`src/rtl/tsc_pkg.sv`:
```
// Shared types for the TriggerSurroundCache readout sequencer.
// Holds the state encoding, the header length and the header byte selector.
package tsc_pkg;

    localparam int TSC_HDR_BYTES = 4;

    typedef enum logic [3:0] {
        IDLE,
        ARM,
        WAIT_TRIG,
        WAIT_CD,
        HDR,
        REQ,
        WAIT_RDY,
        PUSH,
        DONE
    } tsc_state_e;

    // Header goes out most significant byte first.
    function automatic logic [7:0] hdrByte(input logic [31:0] stamp, input logic [1:0] idx);
        logic [7:0] b;
        case (idx)
            2'd0:    b = stamp[31:24];
            2'd1:    b = stamp[23:16];
            2'd2:    b = stamp[15:8];
            default: b = stamp[7:0];
        endcase
        return b;
    endfunction

endpackage

```
`src/rtl/tsc_readout_ctrl_if.sv`:
```
// Host control, TSC handshake and serial-buffer signals of the readout sequencer.
// The master side is the sequencer; the slave side is its environment.
interface tsc_readout_ctrl_if;

    logic        enable;
    logic        single;
    logic        tsc_start;
    logic        tsc_trd;
    logic        tsc_cd;
    logic [31:0] tsc_trigtm;
    logic        tsc_req;
    logic        tsc_rdy;
    logic [7:0]  tsc_dat;
    logic        tsc_sd;
    logic        sbf;
    logic [7:0]  out_data;
    logic        out_valid;
    logic        busy;
    logic [15:0] frame_cnt;
    logic        short_frame;
    logic        timeout_err;

    modport master (
        input  enable, single, tsc_trd, tsc_cd, tsc_trigtm, tsc_rdy, tsc_dat, tsc_sd, sbf,
        output tsc_start, tsc_req, out_data, out_valid, busy, frame_cnt, short_frame, timeout_err
    );

    modport slave (
        output enable, single, tsc_trd, tsc_cd, tsc_trigtm, tsc_rdy, tsc_dat, tsc_sd, sbf,
        input  tsc_start, tsc_req, out_data, out_valid, busy, frame_cnt, short_frame, timeout_err
    );

endinterface

```
`src/rtl/tsc_timeout.sv`:
```
// Loadable down-counter guarding the wait for tsc_rdy.
// Loading LIMIT-1 makes expired_o rise on the LIMIT-th cycle after the load cycle.
module tsc_timeout #(
    parameter int LIMIT = 64
) (
    input  logic clk,
    input  logic reset,
    input  logic load_i,
    input  logic en_i,
    output logic expired_o
);

    localparam int W = $clog2(LIMIT + 1);

    logic [W-1:0] count_q, count_d;

    always_comb begin
        count_d = count_q;
        if (load_i) begin
            count_d = W'(LIMIT - 1);
        end else if (en_i && count_q != '0) begin
            count_d = count_q - W'(1);
        end
    end

    always_ff @(posedge clk or posedge reset) begin
        if (reset) begin
            count_q <= '0;
        end else begin
            count_q <= count_d;
        end
    end

    assign expired_o = (count_q == '0);

endmodule

```
`src/rtl/tsc_readout_ctrl.sv`:
```
// Arms the TriggerSurroundCache, waits for trigger and cache-done, then streams a
// 4-byte timestamp header followed by the cached samples to the serial buffer.
module tsc_readout_ctrl
    import tsc_pkg::*;
#(
    parameter int CACHE_DEPTH = 32,
    parameter int RDY_TIMEOUT = 64
) (
    input  logic                clk,
    input  logic                reset,
    tsc_readout_ctrl_if.master  ctrl
);

    localparam int BW = $clog2(CACHE_DEPTH + 1);
    localparam logic [BW-1:0] DEPTH_C = BW'(CACHE_DEPTH);

    tsc_state_e    state_q, state_d;
    logic [31:0]   stamp_q, stamp_d;
    logic [1:0]    hdrIdx_q, hdrIdx_d;
    logic [BW-1:0] byteCnt_q, byteCnt_d;
    logic [7:0]    sample_q, sample_d;
    logic [15:0]   frameCnt_q, frameCnt_d;
    logic          shortFrame_q, shortFrame_d;
    logic          timeoutErr_q, timeoutErr_d;

    logic          tmrLoad;
    logic          tmrEn;
    logic          tmrExpired;
    logic [BW-1:0] cntInc;
    logic [7:0]    outData;

    tsc_timeout #(
        .LIMIT (RDY_TIMEOUT)
    ) u_timeout (
        .clk       (clk),
        .reset     (reset),
        .load_i    (tmrLoad),
        .en_i      (tmrEn),
        .expired_o (tmrExpired)
    );

    assign cntInc = byteCnt_q + BW'(1);

    always_comb begin
        state_d      = state_q;
        stamp_d      = stamp_q;
        hdrIdx_d     = hdrIdx_q;
        byteCnt_d    = byteCnt_q;
        sample_d     = sample_q;
        frameCnt_d   = frameCnt_q;
        shortFrame_d = shortFrame_q;
        timeoutErr_d = timeoutErr_q;
        tmrLoad      = 1'b0;
        tmrEn        = 1'b0;
        case (state_q)
            IDLE: begin
                if (ctrl.enable) begin
                    shortFrame_d = 1'b0;
                    timeoutErr_d = 1'b0;
                    state_d      = ARM;
                end
            end
            ARM: state_d = WAIT_TRIG;
            // A trigger in the same cycle as an enable drop still wins.
            WAIT_TRIG: begin
                if (ctrl.tsc_trd) begin
                    state_d = WAIT_CD;
                end else if (!ctrl.enable) begin
                    state_d = IDLE;
                end
            end
            WAIT_CD: begin
                if (ctrl.tsc_cd) begin
                    stamp_d   = ctrl.tsc_trigtm;
                    hdrIdx_d  = 2'd0;
                    byteCnt_d = '0;
                    state_d   = HDR;
                end
            end
            HDR: begin
                if (!ctrl.sbf) begin
                    hdrIdx_d = hdrIdx_q + 2'd1;
                    if (hdrIdx_q == 2'(TSC_HDR_BYTES - 1)) begin
                        state_d = REQ;
                    end
                end
            end
            REQ: begin
                tmrLoad = 1'b1;
                state_d = WAIT_RDY;
            end
            // Data arriving on the expiry cycle is still taken.
            WAIT_RDY: begin
                tmrEn = 1'b1;
                if (ctrl.tsc_rdy) begin
                    sample_d = ctrl.tsc_dat;
                    state_d  = PUSH;
                end else if (tmrExpired) begin
                    timeoutErr_d = 1'b1;
                    state_d      = IDLE;
                end
            end
            PUSH: begin
                if (!ctrl.sbf) begin
                    byteCnt_d = cntInc;
                    if (cntInc == DEPTH_C) begin
                        state_d = DONE;
                    end else if (ctrl.tsc_sd) begin
                        shortFrame_d = 1'b1;
                        state_d      = DONE;
                    end else begin
                        state_d = REQ;
                    end
                end
            end
            DONE: begin
                frameCnt_d = frameCnt_q + 16'd1;
                state_d    = (ctrl.enable && !ctrl.single) ? ARM : IDLE;
            end
            default: state_d = IDLE;
        endcase
    end

    always_ff @(posedge clk or posedge reset) begin
        if (reset) begin
            state_q      <= IDLE;
            stamp_q      <= '0;
            hdrIdx_q     <= '0;
            byteCnt_q    <= '0;
            sample_q     <= '0;
            frameCnt_q   <= '0;
            shortFrame_q <= 1'b0;
            timeoutErr_q <= 1'b0;
        end else begin
            state_q      <= state_d;
            stamp_q      <= stamp_d;
            hdrIdx_q     <= hdrIdx_d;
            byteCnt_q    <= byteCnt_d;
            sample_q     <= sample_d;
            frameCnt_q   <= frameCnt_d;
            shortFrame_q <= shortFrame_d;
            timeoutErr_q <= timeoutErr_d;
        end
    end

    always_comb begin
        outData = 8'h00;
        if (state_q == HDR) begin
            outData = hdrByte(stamp_q, hdrIdx_q);
        end else if (state_q == PUSH) begin
            outData = sample_q;
        end
    end

    assign ctrl.tsc_start   = (state_q == ARM);
    assign ctrl.tsc_req     = (state_q == REQ);
    assign ctrl.out_valid   = (state_q == HDR) || (state_q == PUSH);
    assign ctrl.out_data    = outData;
    assign ctrl.busy        = (state_q != IDLE);
    assign ctrl.frame_cnt   = frameCnt_q;
    assign ctrl.short_frame = shortFrame_q;
    assign ctrl.timeout_err = timeoutErr_q;

endmodule

```
`src/flat_wrapper.sv`:
```
// flat-port wrapper written by rule: the top's interface ports become plain ports
module tsc_readout_ctrl_flat import tsc_pkg::*;
#(
    parameter int CACHE_DEPTH = 32,
    parameter int RDY_TIMEOUT = 64
)
  (clk, reset, ctrl_enable, ctrl_single, ctrl_tsc_trd, ctrl_tsc_cd, ctrl_tsc_trigtm, ctrl_tsc_rdy, ctrl_tsc_dat, ctrl_tsc_sd, ctrl_sbf, ctrl_tsc_start, ctrl_tsc_req, ctrl_out_data, ctrl_out_valid, ctrl_busy, ctrl_frame_cnt, ctrl_short_frame, ctrl_timeout_err);
  tsc_readout_ctrl_if ctrl_i ();
  input  logic clk;
  input  logic reset;
  input wire logic [$bits(ctrl_i.enable)-1:0] ctrl_enable;
  input wire logic [$bits(ctrl_i.single)-1:0] ctrl_single;
  input wire logic [$bits(ctrl_i.tsc_trd)-1:0] ctrl_tsc_trd;
  input wire logic [$bits(ctrl_i.tsc_cd)-1:0] ctrl_tsc_cd;
  input wire logic [$bits(ctrl_i.tsc_trigtm)-1:0] ctrl_tsc_trigtm;
  input wire logic [$bits(ctrl_i.tsc_rdy)-1:0] ctrl_tsc_rdy;
  input wire logic [$bits(ctrl_i.tsc_dat)-1:0] ctrl_tsc_dat;
  input wire logic [$bits(ctrl_i.tsc_sd)-1:0] ctrl_tsc_sd;
  input wire logic [$bits(ctrl_i.sbf)-1:0] ctrl_sbf;
  output wire logic [$bits(ctrl_i.tsc_start)-1:0] ctrl_tsc_start;
  output wire logic [$bits(ctrl_i.tsc_req)-1:0] ctrl_tsc_req;
  output wire logic [$bits(ctrl_i.out_data)-1:0] ctrl_out_data;
  output wire logic [$bits(ctrl_i.out_valid)-1:0] ctrl_out_valid;
  output wire logic [$bits(ctrl_i.busy)-1:0] ctrl_busy;
  output wire logic [$bits(ctrl_i.frame_cnt)-1:0] ctrl_frame_cnt;
  output wire logic [$bits(ctrl_i.short_frame)-1:0] ctrl_short_frame;
  output wire logic [$bits(ctrl_i.timeout_err)-1:0] ctrl_timeout_err;
  assign ctrl_i.enable = ctrl_enable;
  assign ctrl_i.single = ctrl_single;
  assign ctrl_i.tsc_trd = ctrl_tsc_trd;
  assign ctrl_i.tsc_cd = ctrl_tsc_cd;
  assign ctrl_i.tsc_trigtm = ctrl_tsc_trigtm;
  assign ctrl_i.tsc_rdy = ctrl_tsc_rdy;
  assign ctrl_i.tsc_dat = ctrl_tsc_dat;
  assign ctrl_i.tsc_sd = ctrl_tsc_sd;
  assign ctrl_i.sbf = ctrl_sbf;
  assign ctrl_tsc_start = ctrl_i.tsc_start;
  assign ctrl_tsc_req = ctrl_i.tsc_req;
  assign ctrl_out_data = ctrl_i.out_data;
  assign ctrl_out_valid = ctrl_i.out_valid;
  assign ctrl_busy = ctrl_i.busy;
  assign ctrl_frame_cnt = ctrl_i.frame_cnt;
  assign ctrl_short_frame = ctrl_i.short_frame;
  assign ctrl_timeout_err = ctrl_i.timeout_err;
  tsc_readout_ctrl #(.CACHE_DEPTH(CACHE_DEPTH), .RDY_TIMEOUT(RDY_TIMEOUT)) u_core (.clk(clk), .reset(reset), .ctrl(ctrl_i));
endmodule
```
`config.mk`:
```
export PLATFORM = asap7
export DESIGN_NAME = tsc_readout_ctrl_flat
export DESIGN_NICKNAME = d
export VERILOG_FILES = /design/src/rtl/tsc_pkg.sv /design/src/rtl/tsc_readout_ctrl_if.sv /design/src/rtl/tsc_timeout.sv /design/src/rtl/tsc_readout_ctrl.sv /design/src/flat_wrapper.sv
export SDC_FILE = /design/constraint.sdc
export NUM_CORES = 1
export LEC_CHECK = 0
export ABC_AREA = 1
export CORE_ASPECT_RATIO = 1.2
export CORE_UTILIZATION = 40
export CORNER = BC
export CTS_BUF_LIST = BUFx2_ASAP7_75t_R
export DETAILED_ROUTE_END_ITERATION = 16
export DONT_BUFFER_PORTS = 1
export GPL_ROUTABILITY_DRIVEN = 0
export PLACE_DENSITY = 0.63
export SLEW_MARGIN = 20
export SYNTH_ARGS = -nofsm -noshare
export SYNTH_HDL_FRONTEND = slang
export SYNTH_HIERARCHICAL = 1
export SYNTH_MINIMUM_KEEP_SIZE = 0
export SYNTH_SLANG_ARGS = --single-unit
```
`constraint.sdc`:
```
# times in ps, capacitances in fF
create_clock -name clk -period 270 [get_ports clk]
set_input_delay 54 -clock clk [delete_from_list [all_inputs] [get_ports clk]]
set_output_delay 54 -clock clk [all_outputs]
set_load 2 [all_outputs]
```
-- Word level (Yosys, flattened, before mapping)
Index checks and enable logic that the tools add are counted.
- add/sub/neg operators: 4
- eq/ne operators: 23
- muxes and demuxes: 34
- reduce and logical (&&, ||, !) cells: 21
- operators with widths (kind ; number):
    $mux W4 ; 11
    $pmux W4 S9 ; 1
    $pmux W8 S3 ; 1
    $add A16 B1 Y16 const B ; 1
    $eq A4 B3 Y1 const B ; 4
    $mux W8 ; 2
    $mux W7 ; 2
    $ne A2 B2 Y1 const B ; 7
    $mux W6 ; 2
    $pmux W6 S2 ; 1
    $reduce_bool A2 Y1 ; 5
    $mux W1 ; 9
    $eq A4 B2 Y1 const B ; 2
    $logic_not A7 Y1 ; 1
    $reduce_and A7 Y1 ; 1
    $reduce_bool A7 Y1 ; 1
    $sub A7 B1 Y7 const B ; 1
    $add A6 B1 Y6 const B ; 1
    $eq A6 B6 Y1 const B ; 1
    $reduce_and A3 Y1 ; 2
    $reduce_and A5 Y1 ; 1
    $eq A2 B2 Y1 const B ; 2
    $eq A4 B1 Y1 const B ; 1
    $eq A4 B4 Y1 const B ; 1
    16 further kinds ; 21
- register bits after elaboration: 77
- logic and storage cells: 91

-- Logic depth before layout (Yosys ltp)
Gate-level depths: netlist of run 1.
- depth after elaboration: 5
- depth in mapped cells: 11
- mapped depth without buffers: 10

-- Cells and area by module
The synthesis of run 1 kept the hierarchy.
- modules (own cells, without submodules) (module ; times used ; cells an instance ; area each (µm²)):
    tsc_readout_ctrl ; 1 ; 433 ; 58.918
    tsc_timeout ; 1 ; 51 ; 6.969

-- Worst setup path before layout of run 1
OpenSTA, ideal clock, no wires.
- path kind: reg2out
- start point: register u_core.state_q[1]
- end point: output ctrl_out_valid
- arrival time: 162.7 ps
- required time: 216.0 ps
- slack: 53.3 ps
- cell stages (with the launch flop): 5
- buffers on the path: 1
- cells stage by stage: DFFASRHQNx1 NAND2x2 NOR2x2 BUFx2 AO21x1
- longest elaborated chain between the ends: 2
- elaborated cells on any way between the ends: 3
- RTL lines (item ; line ; source):
    from (decl) ; tsc_readout_ctrl.sv:17 ; tsc_state_e state_q, state_d;
    from (signal assigned) ; tsc_readout_ctrl.sv:135 ; state_q <= state_d;
    $eq A4 B3 Y1 ; tsc_readout_ctrl.sv:157 ; assign ctrl.out_valid = (state_q == HDR) || (state_q == PUSH);
    $logic_or A1 B1 Y1 * ; tsc_readout_ctrl.sv:157 ;
    to (decl) ; flat_wrapper.sv:23 ; output wire logic [$bits(ctrl_i.out_valid)-1:0] ctrl_out_valid;
Every way passes the cells marked *; elsewhere a longest branch is shown, timed or not.

-- Worst setup path after layout of run 1
- start point: register u_core.state_q[0]
- end point: output ctrl_out_data[0]
- longest elaborated chain between the ends: 3
- elaborated cells on any way between the ends: 4
- RTL lines (item ; line ; source):
    $eq A4 B3 Y1 ; tsc_readout_ctrl.sv:150 ; end else if (state_q == PUSH) begin
    $mux W8 ; tsc_readout_ctrl.sv:150 ;
    $mux W8 * ; tsc_readout_ctrl.sv:148 ; if (state_q == HDR) begin
    to (decl) ; flat_wrapper.sv:22 ; output wire logic [$bits(ctrl_i.out_data)-1:0] ctrl_out_data;
Marked as above.

==> results of run 1 <==
## worst max-delay path: stages (launching register included)
cell	delay, ps
DFFASRHQNx1	59
NOR2x2	18
INVx2	16
NOR2x2	14
INVx1	12
BUFx3	22
OAI21x1	13
## synthesized netlist by cell type, drive strengths merged
library cell / number / area, um2
AND2: 9 / 0.7873
AND3: 46 / 4.024
AO21: 58 / 5.074
AO22: 8 / 1.050
AO32: 1 / 0.1166
AOI21: 12 / 1.400
AOI22: 1 / 0.1458
BUF: 18 / 1.487
DFFASRHQN: 77 / 29.19
INV: 83 / 3.703
NAND2: 49 / 4.870
NAND3: 6 / 1.094
NOR2: 56 / 5.307
NOR3: 8 / 1.283
OA21: 5 / 0.5103
OA211: 1 / 0.1166
OAI21: 30 / 3.499
OR4: 2 / 0.2041
TIEHI: 2 / 0.08748
XOR2: 12 / 1.939
## routing by layer
metal / vias up / wire [um] / GRT usage, %
M6: 0 / 0 / 0
M1: 1661 / - / -
M7: - / 0 / 0
M3: 216 / 626 / 14.60
M5: 0 / 70 / 3.167
M4: 52 / 115 / 2.730
M2: 2352 / 457 / 14.57
## per-stage QoR
| step | power, W | hold WS [ps] | util, % | setup slack [ps] | std cells |
|---|---|---|---|---|---|
| 3_3_place_gp | 0.001630 | 37.95 | 44.42 | 47.71 | 650 |
| 2_1_floorplan | 0.001564 | 36.87 | - | 53.29 | 559 |
| 5_1_grt | 0.001984 | 3.042 | 46.40 | 2.881 | 689 |
| 3_5_place_dp | 0.001641 | 38.24 | 44.42 | 47.32 | 650 |
| 4_1_cts | 0.001892 | 0.6415 | 45.67 | 1.564 | 675 |
| 6_report | 0.001909 | 8.947 | 46.40 | 10.83 | 689 |
## logic make-up (layout without fill, tap and decap cells)
family                 count (synthesis)  in the layout  share of synthesized area (%)
AND/OR/NAND/NOR                      176            176                          26.67
AO/OA/AOI/OAI                        116            116                          18.08
buffers and inverters                101            129                          7.878
flip-flops                            77             77                          44.30
XOR/XNOR                              12             12                          2.943
other                                  2             77                         0.1328
## power breakdown
part / internal [W] / switching, W
clock: 0.0000586 / 0.000155
combinational: 0.000408 / 0.000585
sequential: 0.000589 / 0.000113
## area by class of cell
class,instances,area [um2]
Inverter,83,3.718
Clock buffer,10,0.7290
Clock inverter,6,0.3937
Fill cell,865,86.09
Multi-Input combinational cell,304,31.48
Tap cell,102,2.974
Timing Repair Buffer,30,2.668
Sequential cell,77,29.19
Tie cell,77,3.368
## sequential cells by signal (all words and copies together), names as in the netlist
signal and count:
u_core/u_timeout/count_q 7, u_core/ctrl.frame_cnt 16, u_core/ctrl.timeout_err 1, u_core/stamp_q 32, u_core/byteCnt_q 6, u_core/hdrIdx_q 2
u_core/ctrl.short_frame 1, u_core/sample_q 8, u_core/state_q 4
## what timing repair did
item / 4_1_cts / 5_1_grt
gates resized for setup: 1 / 0
pin swaps: 1 / 1
endpoints found under the hold margin: 7 / 8
hold buffers: 1 / 8
setup endpoints to repair: 9 / 7
setup buffers: 8 / 6
## layout by cell type, fill, tap and decap left out
master       synthesis  layout
AND2x2               9       9
AND3x1              46      46
AO21x1              58      58
AO22x1               8       8
AO32x1               1       1
AOI21x1             12      12
AOI22x1              1       1
BUFx2               14      19
BUFx3                2      18
BUFx6f               2       3
DFFASRHQNx1         77      77
INVx1               79      78
INVx2                3       8
INVx3                1       2
INVx4                0       1
NAND2x1             39      39
NAND2x2             10      10
NAND3x1              5       5
NAND3x2              1       1
NOR2x1              49      48
NOR2x2               7       8
NOR3x1               8       8
OA211x2              1       1
OA21x2               5       5
OAI21x1             30      30
OR4x1                2       2
TIEHIx1              2      77
XOR2x1               1       1
XOR2x2              11      11
## final timing paths
kind / endpoint / startpoint / cells past startpoint
worst min register to register: u_core/ctrl.short_frame / u_core/ctrl.short_frame / 1
max in group asynchronous: u_core/stamp_q[7] / reset / 2
worst max register to register: u_core/byteCnt_q[0] / u_core/state_q[3] / 6
worst min-delay path: u_core/ctrl.short_frame / ctrl_sbf / 2
min in group asynchronous: u_core/state_q[3] / reset / 1
worst max-delay path: ctrl_out_data[0] / u_core/state_q[0] / 6
==> results.md, run 1 <==
* FMAX at 3858 MHz
* Tightest Pin Transition at between 100 and 150 ps
* CP Launch Type: flip-flop
* Initial drt markers at 110
* Clock latency on the worst-skew pair at 48 ps
* Area after DPL at 71.34 um2
* Via count at 4281
* Nets at 631
* Fin. Hold Viols at 0
* Post-DRT Antenna Nets at 0
* Vias per cell at 6.213
* H-tree levels at 3
* Synth warn at 34
* Design Area, Final at 74.52 um2
* Crit Path Max Fanout at 8
* Status: completed
* Area Overhead vs Synth at 13.10%
* IO Pins at 79
* R2R setup slack at approximately 40 ps
* Largest net degree at the start of global routing at between 40 and 50
* GRT Overall Usage at 7.151%
* Syn avg cell area at approximately 0.14 um2
* HPWL after DPL at around 970 um
* Final setup fails at 0
* Setup_tns at 0 ps
* P_leak at ~34 nW
* Crit path required time at ~220 ps
* Initial Utilization at 41.02%
* Critical path arrival at 205 ps
* Worst VDD drop at between 4000 and 5000 uV
* Routed WL per cell at ~1.8 um
* Number of synthesized register bits at 77
* CTS Buf Count at 9
* Unrepaired setup endpoints after global routing: false
* Period Utilization, post-route at a little over nine tenths
* Die width at ~14 um
* Worst-case clock skew at between 4 and 5 ps
* Synth unique cells at 28
* Slew margin rel. at 66.54%
* Share of layout cells above drive strength 1 at between 10% and 20%
* CTS tree: built
* Register area share after synthesis at around 44%
* Crit end category: output pin
* Vias in the first global route at just over 4000
* CTS max path bufs at 2
* Root Driver: BUFx2
* Critical path class: reg2out
* Routed Wire Length at around 1300 um
* Clock transition at the registers of the reported paths at 29 ps
* Height of the die at between 15 and 20 um
* Min cycle time layout at roughly 260 ps
* Hold crit path type: in2reg
* Antenna cell count at 0
* Syn Inst Count at ~480
* First-pass GRT wire length at approximately 2000 um
* Pwr per Cell Area at between 20000 and 30000 nW/um2
* Drt first pass iters at 4
* Max cap viols at 0
* TritonCTS Sinks at between 70 and 80
* Number of port buffers at 0
* Number of remaining DRC errors at 0
* Die footprint at about 220 um2
* Synthesized cell area at between 60 and 70 um2
* Rows at a little over 50
* GRT overflow at 0
* Placeable Area at between 150 and 200 um2
* Max Slew Vio Count at 0
Note: power is estimated with default switching activity, not from simulation.
==> run 2: changes to the inputs <==
--- a/config.mk
+++ b/config.mk
@@ -13,10 +13,9 @@
 export DETAILED_ROUTE_END_ITERATION = 16
 export DONT_BUFFER_PORTS = 1
 export GPL_ROUTABILITY_DRIVEN = 0
+export HOLD_SLACK_MARGIN = 15.0
 export PLACE_DENSITY = 0.63
 export SLEW_MARGIN = 20
 export SYNTH_ARGS = -nofsm -noshare
 export SYNTH_HDL_FRONTEND = slang
-export SYNTH_HIERARCHICAL = 1
-export SYNTH_MINIMUM_KEEP_SIZE = 0
 export SYNTH_SLANG_ARGS = --single-unit
==> results.md, run 2 <==
* Status: completed
* Pwr per Cell Area at ~25000 nW/um2
* Height of the die at between 15 and 20 um
* Die width at 13.63 um
* Crit Path Max Fanout at 9
* Share of layout cells above drive strength 1 at 28.33%
* P_leak at around 37 nW
* Adder-Cell Fraction of Synth Area at 0%
* Synth warn at 1
* Crit-path slowest cell: DFFASRHQNx1
* Hold crit path type: in2reg
* Number of remaining DRC errors at 0
* Via count at roughly 4400
* Rows at slightly above 50
* Share of the synthesized area in the top cell type at ~45%
* Slew margin rel. at ~67%
* Period Utilization, post-route at 96.67%
* CTS tree: built
* CP Launch Type: flip-flop
* GRT overflow at 0
* Clock latency on the worst-skew pair at around 50 ps
* Root Driver: BUFx2
* Vias in the first global route at about 4400
* Largest net degree at the start of global routing at 49
* Critical path arrival at 207 ps
* Crit path required time at about 220 ps
* Register area share after synthesis at roughly 45%
* Max reg flops at 32
* Drt first pass iters at 2
* XOR/XNOR Fraction of Synth Area at roughly 3.3%
* Commonest non-fill, non-tap cell in the layout: BUFx2
* GRT Overall Usage at 7.914%
* HPWL after DPL at 959.9 um
* Most common flop cell mapped by yosys: DFFASRHQNx1
* Most flops, register: u_core.stamp_q
* Crit end category: output pin
* Area leader, netlist: DFFASRHQNx1
* CTS Buf Count at 9
* First-pass GRT wire length at ~2100 um
* Most frequent cells in the layout: 97 x BUFx2, 77 x DFFASRHQNx1, 77 x TIEHIx1
* Post-synth ARST share at 100.0%
* Routed Wire Length at around 1300 um
* Worst-case clock skew at between 4 and 5 ps
* Max Slew Vio Count at 0
* Largest stage delay, worst path at between 40 and 50 ps
* Number of synthesized register bits at 77
* CTS max path bufs at 2
* Simple-gate share of the synthesized area at 25.10%
* Most common cell in the netlist: INVx1
* Main combinational cell family by area after synthesis: simple AND/OR/NAND/NOR gates
* TritonCTS Sinks at 77
* Fin. Hold Viols at 0
* Tightest Pin Transition at about 110 ps
* Syn Inst Count at 460
* Antenna cell count at 0
* Vias per cell at between 5 and 6
* Critical path class: reg2out
* Min cycle time layout at approximately 260 ps
* Worst VDD drop at just under 5000 uV
* Initial Utilization at about two fifths
* Synth unique cells at 35
* Clock transition at the registers of the reported paths at 32 ps
* Area Overhead vs Synth at 21.62%
* Routed WL per cell at around 1.8 um
* Total power at about 0.0020 W
* Setup_tns at 0 ps
* Final setup fails at 0
* Pre-CTS WS at just under 40 ps
* H-tree levels at 3
* Compound-Gate Fraction of Synth Area at 18.34%
* Commonest cells post-synth: 78 x INVx1, 77 x DFFASRHQNx1, 61 x NOR2x1, 59 x AO21x1, 33 x NAND2x1
* Nets at just under 700
* Die footprint at about 220 um2
* Unrepaired setup endpoints after global routing: false
* Number of port buffers at 0
* Setup ws final at between 8 and 9 ps
* FMAX at around 3800 MHz
* CP Cell Sequence: INVx1, NAND2x1, INVx2, AO22x1, OA21x2, AO21x1
* Synthesized cell area at around 65 um2
* Initial drt markers at ~110
* Post-DRT Antenna Nets at 0
* Placeable Area at 159.1 um2
* Syn avg cell area at 0.1410 um2
* IO Pins at about 80
* Synth top area cells: DFFASRHQNx1 45%, NOR2x1 8.2%, AO21x1 8.0%, INVx1 5.3%, NAND2x1 4.4%
* Max cap viols at 0
-- run 2: changes by cell type after synthesis, moves of 3 or more --
| cell | before | now |
|---|---|---|
| OAI21x1 | 30 | 13 |
| AO22x1 | 8 | 14 |
| OA21x2 | 5 | 14 |
| BUFx6f | 2 | 5 |
| AND3x1 | 46 | 13 |
| BUFx2 | 14 | 4 |
| NOR2x1 | 49 | 61 |
| NAND2x1 | 39 | 33 |
| OR3x1 | 0 | 3 |
| INVx3 | 1 | 4 |
| NAND2x2 | 10 | 7 |
-- run 2: per-layer routing --
metal	vias to the layer above	routed length (um)	share of wire, %	global-route usage (%)
M4	52	95	7.2	2.469
M2	2411	475	36	15.77
M3	192	697	53	17.24
M6	0	0	0	0
M7	-	0	0	0
M1	1718	-	-	-
M5	0	59	4.4	3.019
-- run 2: timing repair --
action,4_1_cts,5_1_grt
endpoints found under the setup margin,8,7
pin swaps,0,1
setup buffers,8,0
gates resized for setup,1,1
endpoints found under the hold margin,74,1
hold buffers,86,1
-- run 2: metrics by stage --
step | util, % | hold slack (ps) | instance area [um2] | instances
after global routing | 49.59 | 16.70 | 78.91 | 741
after CTS | 49.53 | 16.86 | 78.82 | 740
after detailed placement | 44.23 | 39.42 | 70.38 | 630
final | 49.59 | 20.41 | 78.91 | 741
after global placement | 44.23 | 38.83 | 70.38 | 630
after floorplan | - | 37.98 | 68.21 | 536
-- run 2: final cells by class --
class                           count  area (um2)
Clock buffer                       10      0.7290
Sequential cell                    77       29.19
Tie cell                           77       3.368
Multi-Input combinational cell    283       30.30
Fill cell                         856       80.22
Tap cell                          102       2.974
Clock inverter                      6      0.5540
Timing Repair Buffer               99       7.684
Inverter                           87       4.112
-- run 2: path summary, 6_finish.rpt --
path / startpoint / end / slack, ps / cells after the start
max: u_core.hdrIdx_q[1] / ctrl_out_data[3] / 9 / 6
min: ctrl_tsc_rdy / u_core.sample_q[1] / 20 / 2
max reg2reg: u_core.state_q[3] / u_core.stamp_q[18] / 56 / 8
min reg2reg: u_core.ctrl.frame_cnt[13] / u_core.ctrl.frame_cnt[13] / 40 / 1
max in group asynchronous: reset / u_core.ctrl.frame_cnt[11] / 159 / 4
min in group asynchronous: reset / u_core.sample_q[1] / 30 / 3
-- run 2: worst max-delay path, delay by kind of cell (launching register included) --
kind / cells / cell delay (ps)
AO/OA/AOI/OAI: 3 / 60
buffers and inverters: 2 / 31
AND/OR/NAND/NOR: 1 / 18
flip-flops: 1 / 48
-- run 2: power by group --
group	switching, W	total [W]	internal [W]
clock network	0.000168	0.000234	0.0000665
registers	0.000126	0.000737	0.000611
logic	0.000522	0.00101	0.000487
total	0.000816	0.00198	0.00116
-- run 2: cell families after synthesis --
logic type             Yosys count
other                            1
AND/OR/NAND/NOR                154
XOR/XNOR                        13
buffers and inverters           99
flip-flops                      77
AO/OA/AOI/OAI                  116
